==> src/rtl/ex_stage.sv <==
// RV32I execute stage: operand forwarding, ALU, branch/jump resolution and the
// EX/MEM pipeline register. Redirect is combinational; everything the memory
// stage consumes comes straight out of flops.
module ex_stage #(
    parameter int XLEN = 32
) (
    input  logic            clk_i,
    input  logic            rst_i,
    input  logic            stall_i,
    input  logic            flush_i,
    input  logic            id_valid_i,
    input  logic [XLEN-1:0] pc_address_i,
    input  logic [4:0]      rs1_addr_i,
    input  logic [4:0]      rs2_addr_i,
    input  logic [XLEN-1:0] rs1_data_i,
    input  logic [XLEN-1:0] rs2_data_i,
    input  logic [XLEN-1:0] imm_i,
    input  logic [4:0]      rd_addr_i,
    input  logic [3:0]      alu_op_i,
    input  logic [1:0]      alusrc_a_i,
    input  logic            alusrc_b_i,
    input  logic            branch_i,
    input  logic            jal_i,
    input  logic            jalr_i,
    input  logic [2:0]      funct3_i,
    input  logic            regwrite_i,
    input  logic            memread_i,
    input  logic            memwrite_i,
    input  logic [1:0]      memtoreg_i,
    input  logic            fwd_mem_valid_i,
    input  logic            fwd_mem_regwrite_i,
    input  logic [4:0]      fwd_mem_rd_i,
    input  logic [XLEN-1:0] fwd_mem_data_i,
    input  logic            fwd_wb_valid_i,
    input  logic            fwd_wb_regwrite_i,
    input  logic [4:0]      fwd_wb_rd_i,
    input  logic [XLEN-1:0] fwd_wb_data_i,
    output logic            redirect_o,
    output logic [XLEN-1:0] redirect_pc_o,
    output logic            regwrite_o,
    output logic            memread_o,
    output logic            memwrite_o,
    output logic [4:0]      rd_addr_o,
    output logic [1:0]      memtoreg_o,
    output logic [XLEN-1:0] pc_address_o,
    output logic [XLEN-1:0] alu_result_o,
    output logic [XLEN-1:0] store_data_o,
    output logic [2:0]      funct3_o,
    output logic            ex_valid_o
);

    typedef enum logic [3:0] {
        ALU_ADD  = 4'd0,
        ALU_SUB  = 4'd1,
        ALU_SLL  = 4'd2,
        ALU_SLT  = 4'd3,
        ALU_SLTU = 4'd4,
        ALU_XOR  = 4'd5,
        ALU_SRL  = 4'd6,
        ALU_SRA  = 4'd7,
        ALU_OR   = 4'd8,
        ALU_AND  = 4'd9
    } alu_op_e;

    // Everything the memory stage sees, kept together so flush/stall/reset
    // treat every field identically.
    typedef struct packed {
        logic            valid;
        logic            regwrite;
        logic            memread;
        logic            memwrite;
        logic [4:0]      rd;
        logic [1:0]      memtoreg;
        logic [XLEN-1:0] pc;
        logic [XLEN-1:0] alu_result;
        logic [XLEN-1:0] store_data;
        logic [2:0]      funct3;
    } exmem_t;

    logic            mem_hit_rs1, wb_hit_rs1, mem_hit_rs2, wb_hit_rs2;
    logic [XLEN-1:0] fwd_rs1, fwd_rs2;
    logic [XLEN-1:0] op_a, op_b;
    logic [4:0]      shamt;
    logic [XLEN-1:0] alu_result;
    logic            br_cond;
    logic [XLEN-1:0] jalr_sum;
    logic [XLEN-1:0] target;
    logic            redirect;
    exmem_t          exmem_d, exmem_q;

    // A producer only counts when it really writes and targets a non-zero register.
    assign mem_hit_rs1 = fwd_mem_valid_i & fwd_mem_regwrite_i &
                         (fwd_mem_rd_i == rs1_addr_i) & (rs1_addr_i != 5'd0);
    assign wb_hit_rs1  = fwd_wb_valid_i & fwd_wb_regwrite_i &
                         (fwd_wb_rd_i == rs1_addr_i) & (rs1_addr_i != 5'd0);
    assign mem_hit_rs2 = fwd_mem_valid_i & fwd_mem_regwrite_i &
                         (fwd_mem_rd_i == rs2_addr_i) & (rs2_addr_i != 5'd0);
    assign wb_hit_rs2  = fwd_wb_valid_i & fwd_wb_regwrite_i &
                         (fwd_wb_rd_i == rs2_addr_i) & (rs2_addr_i != 5'd0);

    // Forwarding mux: the younger (memory-stage) producer overrides writeback.
    always_comb begin
        // NOTE: every always_comb output gets a default first so no path leaves it unassigned (no latch).
        fwd_rs1 = rs1_data_i;
        fwd_rs2 = rs2_data_i;
        if (wb_hit_rs1)  fwd_rs1 = fwd_wb_data_i;
        if (mem_hit_rs1) fwd_rs1 = fwd_mem_data_i;
        if (wb_hit_rs2)  fwd_rs2 = fwd_wb_data_i;
        if (mem_hit_rs2) fwd_rs2 = fwd_mem_data_i;
    end

    // Operand selection for the ALU.
    always_comb begin
        case (alusrc_a_i)
            2'b00:   op_a = fwd_rs1;
            2'b01:   op_a = pc_address_i;
            default: op_a = '0;
        endcase
        op_b  = alusrc_b_i ? imm_i : fwd_rs2;
        shamt = op_b[4:0];
    end

    // ALU; undefined op codes yield zero.
    always_comb begin
        case (alu_op_e'(alu_op_i))
            ALU_ADD:  alu_result = op_a + op_b;
            ALU_SUB:  alu_result = op_a - op_b;
            ALU_SLL:  alu_result = op_a << shamt;
            ALU_SLT:  alu_result = {{(XLEN-1){1'b0}}, $signed(op_a) < $signed(op_b)};
            ALU_SLTU: alu_result = {{(XLEN-1){1'b0}}, op_a < op_b};
            ALU_XOR:  alu_result = op_a ^ op_b;
            ALU_SRL:  alu_result = op_a >> shamt;
            ALU_SRA:  alu_result = $unsigned($signed(op_a) >>> shamt);
            ALU_OR:   alu_result = op_a | op_b;
            ALU_AND:  alu_result = op_a & op_b;
            default:  alu_result = '0;
        endcase
    end

    // Branch condition on the forwarded register operands.
    always_comb begin
        case (funct3_i)
            3'b000:  br_cond = (fwd_rs1 == fwd_rs2);
            3'b001:  br_cond = (fwd_rs1 != fwd_rs2);
            3'b100:  br_cond = ($signed(fwd_rs1) <  $signed(fwd_rs2));
            3'b101:  br_cond = ($signed(fwd_rs1) >= $signed(fwd_rs2));
            3'b110:  br_cond = (fwd_rs1 <  fwd_rs2);
            3'b111:  br_cond = (fwd_rs1 >= fwd_rs2);
            default: br_cond = 1'b0;
        endcase
    end

    // Target: jalr is register-relative with bit 0 forced low, the rest PC-relative.
    assign jalr_sum      = fwd_rs1 + imm_i;
    assign target        = jalr_i ? (jalr_sum & ~{{(XLEN-1){1'b0}}, 1'b1})
                                  : (pc_address_i + imm_i);
    assign redirect      = id_valid_i & ~stall_i & ~flush_i &
                           (jal_i | jalr_i | (branch_i & br_cond));
    assign redirect_o    = redirect;
    assign redirect_pc_o = redirect ? target : '0;

    // Next EX/MEM contents; side-effecting controls are gated by valid so bubbles never write.
    always_comb begin
        exmem_d            = '0;
        exmem_d.valid      = id_valid_i;
        exmem_d.regwrite   = regwrite_i & id_valid_i;
        exmem_d.memread    = memread_i  & id_valid_i;
        exmem_d.memwrite   = memwrite_i & id_valid_i;
        exmem_d.rd         = rd_addr_i;
        exmem_d.memtoreg   = memtoreg_i;
        exmem_d.pc         = pc_address_i;
        exmem_d.alu_result = alu_result;
        exmem_d.store_data = fwd_rs2;
        exmem_d.funct3     = funct3_i;
    end

    // EX/MEM register: reset, then flush (beats stall), then stall hold, then load.
    always_ff @(posedge clk_i or posedge rst_i) begin
        // NOTE: sequential state uses non-blocking assignments so all flops update from pre-edge values.
        if (rst_i) begin
            exmem_q <= '0;
        end else if (flush_i) begin
            exmem_q <= '0;
        end else if (!stall_i) begin
            exmem_q <= exmem_d;
        end
    end

    assign ex_valid_o   = exmem_q.valid;
    assign regwrite_o   = exmem_q.regwrite;
    assign memread_o    = exmem_q.memread;
    assign memwrite_o   = exmem_q.memwrite;
    assign rd_addr_o    = exmem_q.rd;
    assign memtoreg_o   = exmem_q.memtoreg;
    assign pc_address_o = exmem_q.pc;
    assign alu_result_o = exmem_q.alu_result;
    assign store_data_o = exmem_q.store_data;
    assign funct3_o     = exmem_q.funct3;

endmodule

==> config.mk <==
export PLATFORM = ihp-sg13g2
export DESIGN_NAME = ex_stage
export DESIGN_NICKNAME = d
export VERILOG_FILES = /design/src/rtl/ex_stage.sv
export SDC_FILE = /design/constraint.sdc
export NUM_CORES = 1
export LEC_CHECK = 0
export ABC_AREA = 1
export BUFFER_PORTS_ARGS = -buffer_cell sg13g2_buf_2
export CORE_ASPECT_RATIO = 1.1
export CORE_MARGIN = 24
export CORE_UTILIZATION = 40
export DETAILED_ROUTE_END_ITERATION = 16
export PLACE_DENSITY = 0.57
export SLEW_MARGIN = 20
export SYNTH_ARGS = -nofsm -noshare
export SYNTH_HDL_FRONTEND = slang
export SYNTH_SLANG_ARGS = --single-unit
==> constraint.sdc <==
create_clock -name clk_i -period 10.3 [get_ports clk_i]
set_input_delay 2.575 -clock clk_i [delete_from_list [all_inputs] [get_ports clk_i]]
set_output_delay 2.575 -clock clk_i [all_outputs]
set_load 0.005 [all_outputs]
==> results of run 1 <==
## layout make-up
type | count | area (um2) | area share (%)
inverter | 417 | 2450 | 6.82
timing repair buffer | 590 | 4980 | 13.8
sequential | 110 | 5390 | 15.0
clock inverter | 2 | 10.9 | 0.0302
multi-input combinational | 2548 | 22400 | 62.2
clock buffer | 17 | 771 | 2.14
## cell usage after synthesis (36+ instances only)
cell / instances
nand2_1: 745
buf_1: 155
a21oi_1: 212
a22oi_1: 69
nand2b_1: 105
a221oi_1: 36
o21ai_1: 353
dfrbpq_1: 110
inv_1: 389
nor2b_1: 92
nand2_2: 103
nor2_1: 352
nand3_1: 237
## cells in the final DEF (no fill, tap or decap), types with 28 or more instances in the layout
master | netlist | layout
nand4_1 | 28 | 28
buf_1 | 155 | 204
nand3_1 | 237 | 237
o21ai_1 | 353 | 353
a21oi_1 | 212 | 212
buf_2 | 2 | 386
nand2_2 | 103 | 103
a221oi_1 | 36 | 36
inv_1 | 389 | 391
dfrbpq_1 | 110 | 110
nand3b_1 | 31 | 31
nor2_1 | 352 | 352
nor2_2 | 29 | 29
nand2b_1 | 105 | 105
nor2b_1 | 92 | 92
nand2_1 | 745 | 745
a22oi_1 | 69 | 69
## power by group
group	total (mW)	internal [mW]	switching (mW)
logic	0.576	0.198	0.377
clock network	0.388	0.239	0.146
registers	0.615	0.607	0.00790
## kinds of logic after synthesis
group,share of synthesized area [%]
buffers and inverters,14.5
XOR/XNOR,1.30
flip-flops,16.6
AND/OR/NAND/NOR,46.1
AO/OA/AOI/OAI,21.0
multiplexers,0.453
## metal layers
metal | GRT usage (%) | vias to the layer above | wire (um)
Metal5 | 0.157 | - | 603
Metal4 | 0.834 | 47 | 9060
Metal3 | 22.6 | 1036 | 55500
Metal2 | 29.5 | 10800 | 50700
Metal1 | - | 11400 | -
## worst max-delay path by stage
stage | from | end | depth (start not counted) | slack (ps)
after detailed placement | rs1_addr_i[3] | redirect_pc_o[0] | 33 | 1210
after CTS | rs1_addr_i[3] | redirect_pc_o[0] | 33 | 1200
after global routing | rs1_addr_i[2] | redirect_pc_o[0] | 33 | 630
final | rs1_addr_i[3] | redirect_pc_o[0] | 33 | 1110
after global placement | rs1_addr_i[3] | redirect_pc_o[30] | 43 | 1310
after floorplan | rs1_addr_i[4] | redirect_pc_o[30] | 43 | 2130
## worst reg2reg max path, stage delays in order (launching register included)
cell and delay, ps:
dfrbpq_1 180, nand2_1 100, o21ai_1 90
## sequential cells by signal (all words and copies together), names as in the netlist
signal,cells
alu_result_o,32
ex_valid_o,1
funct3_o,3
memread_o,1
memtoreg_o,2
memwrite_o,1
pc_address_o,32
rd_addr_o,5
regwrite_o,1
store_data_o,32
## through the flow
| step | area, um2 | utilization [%] | hold slack (ps) | instances | worst slack (ps) |
|---|---|---|---|---|---|
| floorplan | 32500 | - | 275 | 3278 | 2130 |
| global placement | 35200 | 44.0 | 277 | 3665 | 1310 |
| detailed placement | 35200 | 44.0 | 281 | 3665 | 1210 |
| CTS | 36000 | 44.9 | 290 | 3684 | 1200 |
| global route | 36000 | 44.9 | 303 | 3684 | 628 |
| finish | 36000 | 44.9 | 287 | 3684 | 1110 |
==> metrics.cfg, run 1 <==
[logic_synthesis]
synth_ff_type = dfrbpq_1
synthesis.area_um2 = 32500
ys_ff_latch = 110
yosys_warnings = 1
synth_fp_nets = 3522
yosysTopAreaCell = nand2_1
synthCells = 3278
yosys-top-cells-area = nand2_1 (17%), dfrbpq_1 (17%), o21ai_1 (9.9%), nor2_1 (7.9%), nand3_1 (6.6%)
postSynthAreaPerCell_um2 = 9.91
ys_types = 38
synth-seq-area-share_pct = 16.6
synth_top_area_share_pct = 16.6

[setup_path]
cpPeakStageDelay_ps = 260
cp_max_fo = 8
worst-path-buf-inv = 11
crit_family = simple AND/OR/NAND/NOR gates
cp-start-kind = input port
end_kind = output pin
cp_data_arrival_time_ps = 6620
required_ps = 7730
cp_common_cell = nand2_1
rrSetupSlack_ps = 9780
critPathKind = in -> out
slowest_stage = nand4_1
r2r-start = store_data_o[21]
rr_worst_depth = 2
r2r-end = store_data_o[21]

[run_status]
violations = max-fanout violations
status = finished, violations left

[global_routing]
overflow = 0
antenna_found_initial = 0
grt_pass1_vias = 22300
grt_pass1_wl_um = 165000
grtUsageTotal_pct = 13.1
grt_max_degree = 17

[clock_tree]
clockBufferDepth = 2
cts_htree_levels = 4
post_cts_resized = 0
cts_tree = done
post-cts-setup-buffers = 0
clkSlewWorstSetupHoldPaths_ps = 30
clock_sinks = 110
cts_buffers = 17
clk_latency_ps = 230
hold_buffers = 0
cts_root_buf = buf_16

[min_path]
hp-start = store_data_o[23]
hold_path_depth = 2
hold_path.class = reg -> reg
worstHoldEndpoint = store_data_o[23]

[power_and_ir_drop]
power.density_nw_per_um2 = 43.9
static-leakage-power_nw = 2850
finalPower_mw = 1.58
vdd_drop_max_mv = 4.35

[cells_and_area]
diodes = 0
fillers = 5502
nets = 3928
area_growth_pct = 10.8
drive_gt1_share_pct = 16.1

[job]
cap_violations = 0

[drt]
route.detailed.drc = 0
drt_first_pass_iters = 7
ant_nets = 0
post_drt_wl_per_cell_um = 31.4
drtIter0Drc = 1785
vias_per_cell = 6.34
drt_wl_total_um = 116000
num_vias = 23400

[sta]
finalCriticalPeriod_ps = 9190
fmax_mhz = 109
tns_ps = 0
rsz0062_at_grt = false
fin_crit_sh_pct = 89.3
maxSlewViolCount = 0
hold_viol = 0
finalSetupViolCount = 0
drv_fanout = 1
tightestPinTransition_ps = 1340
max-slew-margin-rel_pct = 46.7
fin_skew_ps = 0

[floorplanning]
core_area_um2 = 80100
die_w_um = 320
rows = 78
die_h_um = 347
start_util_pct = 40.5
io_pins = 387
tap_cells = 0
design.die.area_um2 = 111000

[placement]
numPortBuffers = 386
dp_hpwl_um = 101000
gp_congestion = 0.624

(Power assumes the default switching activity.)
==> inputs of run 2 (changes only) <==
--- a/config.mk
+++ b/config.mk
@@ -13,2 +13,3 @@
 export DETAILED_ROUTE_END_ITERATION = 16
+export MAX_ROUTING_LAYER = Metal4
 export PLACE_DENSITY = 0.57
==> constraint.sdc (replaced) <==
create_clock -name clk_i -period 11.9 [get_ports clk_i]
set_input_delay 2.975 -clock clk_i [delete_from_list [all_inputs] [get_ports clk_i]]
set_output_delay 2.975 -clock clk_i [all_outputs]
set_load 0.1 [all_outputs]
==> run 2 against run 1 <==
The flow still finishes with violations (max-fanout violations). Setup slack better by 610 ps. Sequential cell count stayed put. Via count shrank 0.32%. Critical path depth fell by 2. Critical path type unchanged. Critical endpoint is now redirect_pc_o[29]. Largest cell class unchanged. Largest power group is now combinational logic.
==> metrics.cfg, run 2 (same netlist as run 1, synthesis figures left out) <==
[run_status]
status = finished, violations left
violations = max-fanout violations

[clock_tree]
hold_buffers = 0  ; unchanged
cts_buffers = 17  ; unchanged
clock_sinks = 110  ; unchanged
post_cts_resized = 0  ; unchanged
cts_htree_levels = 4  ; unchanged
post-cts-setup-buffers = 0  ; unchanged
cts_root_buf = buf_16
clkSlewWorstSetupHoldPaths_ps = 30  ; about the same
clk_latency_ps = 230  ; about the same
cts_tree = done
clockBufferDepth = 2  ; unchanged

[sta]
fin_ws_ps = 1720  ; +613 ps
hold_viol = 0  ; unchanged
drv_fanout = 1  ; unchanged
hold_ws_ps = 286  ; -0.579 ps
tns_ps = 0  ; unchanged
maxSlewViolCount = 0  ; unchanged
finalSetupViolCount = 0  ; unchanged
tightestPinTransition_ps = 717  ; -620 ps
fin_crit_sh_pct = 85.6
fmax_mhz = 98.2
fin_skew_ps = 0  ; unchanged
max-slew-margin-rel_pct = 71.4  ; +25 points
rsz0062_at_grt = false
finalCriticalPeriod_ps = 10180

[setup_path]
cp_max_fo = 8  ; unchanged
cp_data_arrival_time_ps = 7210  ; +590 ps
worst-path-buf-inv = 10  ; -1
required_ps = 8930  ; +1200 ps
cp-start-kind = input port
critPathKind = in -> out
crit_family = buffers and inverters
slowest_stage = nand4_1
cpPeakStageDelay_ps = 290  ; +30 ps
end_kind = output pin
cp_common_cell = buf_1

[global_routing]
grt_max_degree = 17  ; unchanged
grt_pass1_vias = 22900  ; +2.5%
overflow = 0  ; unchanged
antenna_found_initial = 0  ; unchanged
grtUsageTotal_pct = 17.9  ; +4.8 points
grt_pass1_wl_um = 165000  ; -0.35%

[power_and_ir_drop]
p_clk_share_pct = 22.7  ; -1.9 points
vdd_drop_max_mv = 2.07  ; -52%
seqPwrFrac_pct = 37.0  ; -2.0 points
power.density_nw_per_um2 = 40.0  ; -8.7%
static-leakage-power_nw = 2830  ; -0.47%
p_int_mw = 0.904  ; -13%
switchingPower_mw = 0.535  ; +0.58%
p_sw_share_pct = 37.1  ; +3.4 points
power_frac_comb_pct = 40.3  ; +3.8 points

[placement]
dp_hpwl_um = 99800  ; -1.0%
numPlacedInstances = 3666  ; +0.027%
numPortBuffers = 386  ; unchanged
place_area_um2 = 35200  ; about the same
post-place-ws_ps = 1810  ; +598 ps
gp_congestion = 0.792  ; +27%

[drt]
ant_nets = 0  ; unchanged
wl_metal3_um = 55500  ; about the same
route.detailed.drc = 0  ; unchanged
drt_wl_total_um = 114000  ; -1.3%
dr_wl_metal4_um = 7590  ; -16%
wl_metal2_um = 51300  ; +1.1%
vias_per_cell = 6.32  ; -0.35%
drt_first_pass_iters = 5  ; -2
num_vias = 23300  ; -0.32%
drtIter0Drc = 1827  ; +2.4%
post_drt_wl_per_cell_um = 31.0  ; -1.3%

[cells_and_area]
area_growth_pct = 10.8  ; about the same
nets = 3929  ; +0.025%
final_cell_mix = nand2_1 (745), inv_1 (391), buf_2 (387)
drive_gt1_share_pct = 16.1  ; +0.023 points
final_common_cell = nand2_1
fillers = 5557  ; +1.0%
finalNonFillerCells = 3685  ; +0.027%
diodes = 0  ; unchanged
final_area_um2 = 36000  ; about the same

[floorplanning]
tap_cells = 0  ; unchanged
rows = 78  ; unchanged
die_w_um = 320  ; unchanged
design.die.area_um2 = 111000  ; unchanged
io_pins = 387  ; unchanged
die_h_um = 347  ; unchanged
core_area_um2 = 80100  ; unchanged
start_util_pct = 40.5  ; unchanged

[min_path]
hold_path.class = reg -> reg

[job]
cap_violations = 0  ; unchanged

[run 2: layer usage]
layer	share of wire (%)	GRT usage, %
Metal3	49	22.8
Metal5	0	-
Metal2	45	29.3
Metal4	6.6	0.455
[run 2: layout make-up]
| cell class | instances | area (um2) | share of cell area [%] |
|---|---|---|---|
| clock inverters | 2 | 10.9 | 0.0302 |
| inverters | 417 | 2450 | 6.81 |
| repair buffers | 591 | 4990 | 13.9 |
| multi-input cells | 2548 | 22400 | 62.2 |
| flip-flops and latches | 110 | 5390 | 15.0 |
| clock buffers | 17 | 771 | 2.14 |
[run 2: final timing paths]
| kind | from | to | slack [ps] | cells after the start |
|---|---|---|---|---|
| worst min register to register | store_data_o[25] | store_data_o[25] | 290 | 2 |
| worst min-delay path | store_data_o[25] | store_data_o[25] | 290 | 2 |
| min in group asynchronous | rst_i | alu_result_o[7] | 3090 | 2 |
| worst max register to register | store_data_o[21] | store_data_o[21] | 11380 | 2 |
| max in group asynchronous | rst_i | pc_address_o[1] | 7710 | 6 |
| worst max-delay path | fwd_mem_regwrite_i | redirect_pc_o[29] | 1720 | 31 |
[run 2: per-stage QoR]
stage | utilization (%) | power [mW]
6_report | 44.9 | 1.44
3_5_place_dp | 44.0 | 1.11
3_3_place_gp | 44.0 | 1.11
5_1_grt | 44.9 | 1.51
4_1_cts | 44.9 | 1.43
2_1_floorplan | - | 0.948
[run 2: power groups by stage]
| stage | clock network (mW) | logic (mW) | registers [mW] |
|---|---|---|---|
| floorplan | 0 | 0.340 | 0.608 |
| global placement | 0 | 0.570 | 0.537 |
| detailed placement | 0 | 0.569 | 0.537 |
| CTS | 0.329 | 0.570 | 0.533 |
| global route | 0.342 | 0.629 | 0.534 |
| finish | 0.327 | 0.581 | 0.533 |
[run 2: worst register-to-register path, stage delays in order (launching register included)]
cell and delay (ps):
dfrbpq_1 190, nand2_1 100, o21ai_1 90
==> inputs of run 3 (changes only) <==
PLACE_DENSITY = 0.62   (was 0.57)
==> run 3 against run 2 <==
The flow still finishes with violations (max-fanout violations). Setup slack better by 130 ps. Clock power hardly changed. Largest power group unchanged. Fmax is 1.3% higher. Combinational power hardly changed. Non-clock buffer count is 3 lower.
==> metrics.cfg, run 3 (same netlist as run 1, synthesis figures left out) <==
[run_status]
status = finished, violations left
violations = max-fanout violations

[min_path]
hold_path_depth = 2  ; unchanged
hold_path.class = reg -> reg
worstHoldEndpoint = store_data_o[25]
hp-start = store_data_o[25]

[drt]
drt_first_pass_iters = 5  ; unchanged
drt_wl_total_um = 112000  ; -2.0%
drtIter0Drc = 1821  ; -0.33%
num_vias = 22900  ; -1.7%
dr_wl_metal4_um = 10300  ; +36%
ant_nets = 0  ; unchanged
wl_metal2_um = 49800  ; -2.8%
route.detailed.drc = 0  ; unchanged
wl_metal3_um = 51900  ; -6.5%
post_drt_wl_per_cell_um = 30.4  ; -1.9%
vias_per_cell = 6.22  ; -1.7%

[setup_path]
critPathKind = in -> out
rrSetupSlack_ps = 11440  ; +60 ps
slowest_stage = nor2b_1
worst-path-buf-inv = 9  ; -1
crit_family = simple AND/OR/NAND/NOR gates
cp-start-kind = input port
required_ps = 8930  ; about the same
cp_data_arrival_time_ps = 7070  ; -140 ps
cp_common_cell = buf_1
cpPeakStageDelay_ps = 260  ; -30 ps
r2r-end = pc_address_o[9]
end_kind = output pin
rr_worst_depth = 2  ; unchanged
r2r-start = pc_address_o[9]
cp_max_fo = 8  ; unchanged

[clock_tree]
cts_root_buf = buf_16
post-cts-setup-buffers = 0  ; unchanged
cts_buffers = 17  ; unchanged
hold_buffers = 0  ; unchanged
post_cts_resized = 0  ; unchanged
clockBufferDepth = 2  ; unchanged
clock_sinks = 110  ; unchanged
clkSlewWorstSetupHoldPaths_ps = 30  ; about the same
cts_htree_levels = 4  ; unchanged
cts_tree = done
clk_latency_ps = 240  ; about the same

[placement]
gp_congestion = 0.777  ; -1.9%
dp_hpwl_um = 98000  ; -1.8%
numPortBuffers = 386  ; unchanged

[global_routing]
busiest_layer = Metal2
grt_util_metal4_pct = 1.25  ; +0.80 points
grt_pass1_vias = 22200  ; -2.9%
antenna_found_initial = 0  ; unchanged
overflow = 0  ; unchanged
grtUsageTotal_pct = 17.7  ; -0.25 points
grtUsagemetal2_pct = 29.4  ; +0.057 points
grt_max_degree = 17  ; unchanged
grtUsagemetal3_pct = 21.5  ; -1.3 points
grt_pass1_wl_um = 161000  ; -2.0%

[cells_and_area]
diodes = 0  ; unchanged
final_cell_mix = nand2_1 (745), inv_1 (391), buf_2 (386)
final_common_cell = nand2_1
drive_gt1_share_pct = 16.1  ; about the same
post-route-util_pct = 44.9  ; about the same
nets = 3926  ; -0.076%
area_growth_pct = 10.8  ; about the same

[sta]
fmax_mhz = 99.5  ; +1.3%
tns_ps = 0  ; unchanged
maxSlewViolCount = 0  ; unchanged
fin_crit_sh_pct = 84.5  ; -1.1 points
tightestPinTransition_ps = 1060  ; +339 ps
finalSetupViolCount = 0  ; unchanged
rsz0062_at_grt = false
drv_fanout = 1  ; unchanged
hold_viol = 0  ; unchanged
finalCriticalPeriod_ps = 10050  ; -131 ps
max-slew-margin-rel_pct = 57.9  ; -14 points
hold_ws_ps = 286  ; -0.481 ps
fin_skew_ps = 0  ; unchanged

[power_and_ir_drop]
vdd_drop_max_mv = 1.06  ; -49%
power.density_nw_per_um2 = 40.0  ; -0.19%
static-leakage-power_nw = 2840  ; +0.29%

[job]
cap_violations = 0  ; unchanged

[floorplanning]
start_util_pct = 40.5  ; unchanged
io_pins = 387  ; unchanged
die_h_um = 347  ; unchanged
rows = 78  ; unchanged
design.die.area_um2 = 111000  ; unchanged
tap_cells = 0  ; unchanged
die_w_um = 320  ; unchanged
core_area_um2 = 80100  ; unchanged

==> run 3: area by class of cell <==
cell class | instances | area [um2]
clock inverter | 2 | 10.9
inverter | 417 | 2450
fill | 5532 | 44100
clock buffer | 17 | 771
timing repair buffer | 588 | 4970
sequential | 110 | 5390
multi-input combinational | 2548 | 22400
==> run 3: power by group <==
| group | internal [mW] | switching (mW) |
|---|---|---|
| Combinational | 0.172 | 0.405 |
| Clock | 0.207 | 0.118 |
| Sequential | 0.526 | 0.00717 |
==> run 3: worst register-to-register path: stages, from the launching register on <==
cell and delay (ps):
dfrbpq_1 200, nand2_1 80, o21ai_1 50
==> run 3: layer usage <==
layer	vias to the layer above	part of all wire (%)
Metal5	-	0
Metal3	1112	46
Metal2	10300	44
Metal1	11400	-
Metal4	0	9.2
==> run 3: how the worst max path moves through the flow <==
stage	startpoint	endpoint	slack (ps)	cells after the start
after floorplan	rs1_addr_i[4]	redirect_pc_o[0]	2380	37
after global placement	fwd_mem_regwrite_i	redirect_pc_o[29]	1970	33
after detailed placement	rs1_addr_i[4]	redirect_pc_o[0]	1900	31
after CTS	rs1_addr_i[4]	redirect_pc_o[0]	1880	31
after global routing	rs1_addr_i[4]	redirect_pc_o[0]	1350	31
final	rs1_addr_i[4]	redirect_pc_o[0]	1850	31
==> run 3: metrics by stage <==
| stage | area (um2) | worst slack, ps | cells | total power [mW] |
|---|---|---|---|---|
| 6_report | 36000 | 1850 | 3682 | 1.44 |
| 5_1_grt | 36000 | 1350 | 3682 | 1.50 |
| 4_1_cts | 36000 | 1880 | 3682 | 1.43 |
| 3_5_place_dp | 35200 | 1900 | 3663 | 1.10 |
| 3_3_place_gp | 35200 | 1970 | 3663 | 1.10 |
| 2_1_floorplan | 32500 | 2380 | 3278 | 0.948 |
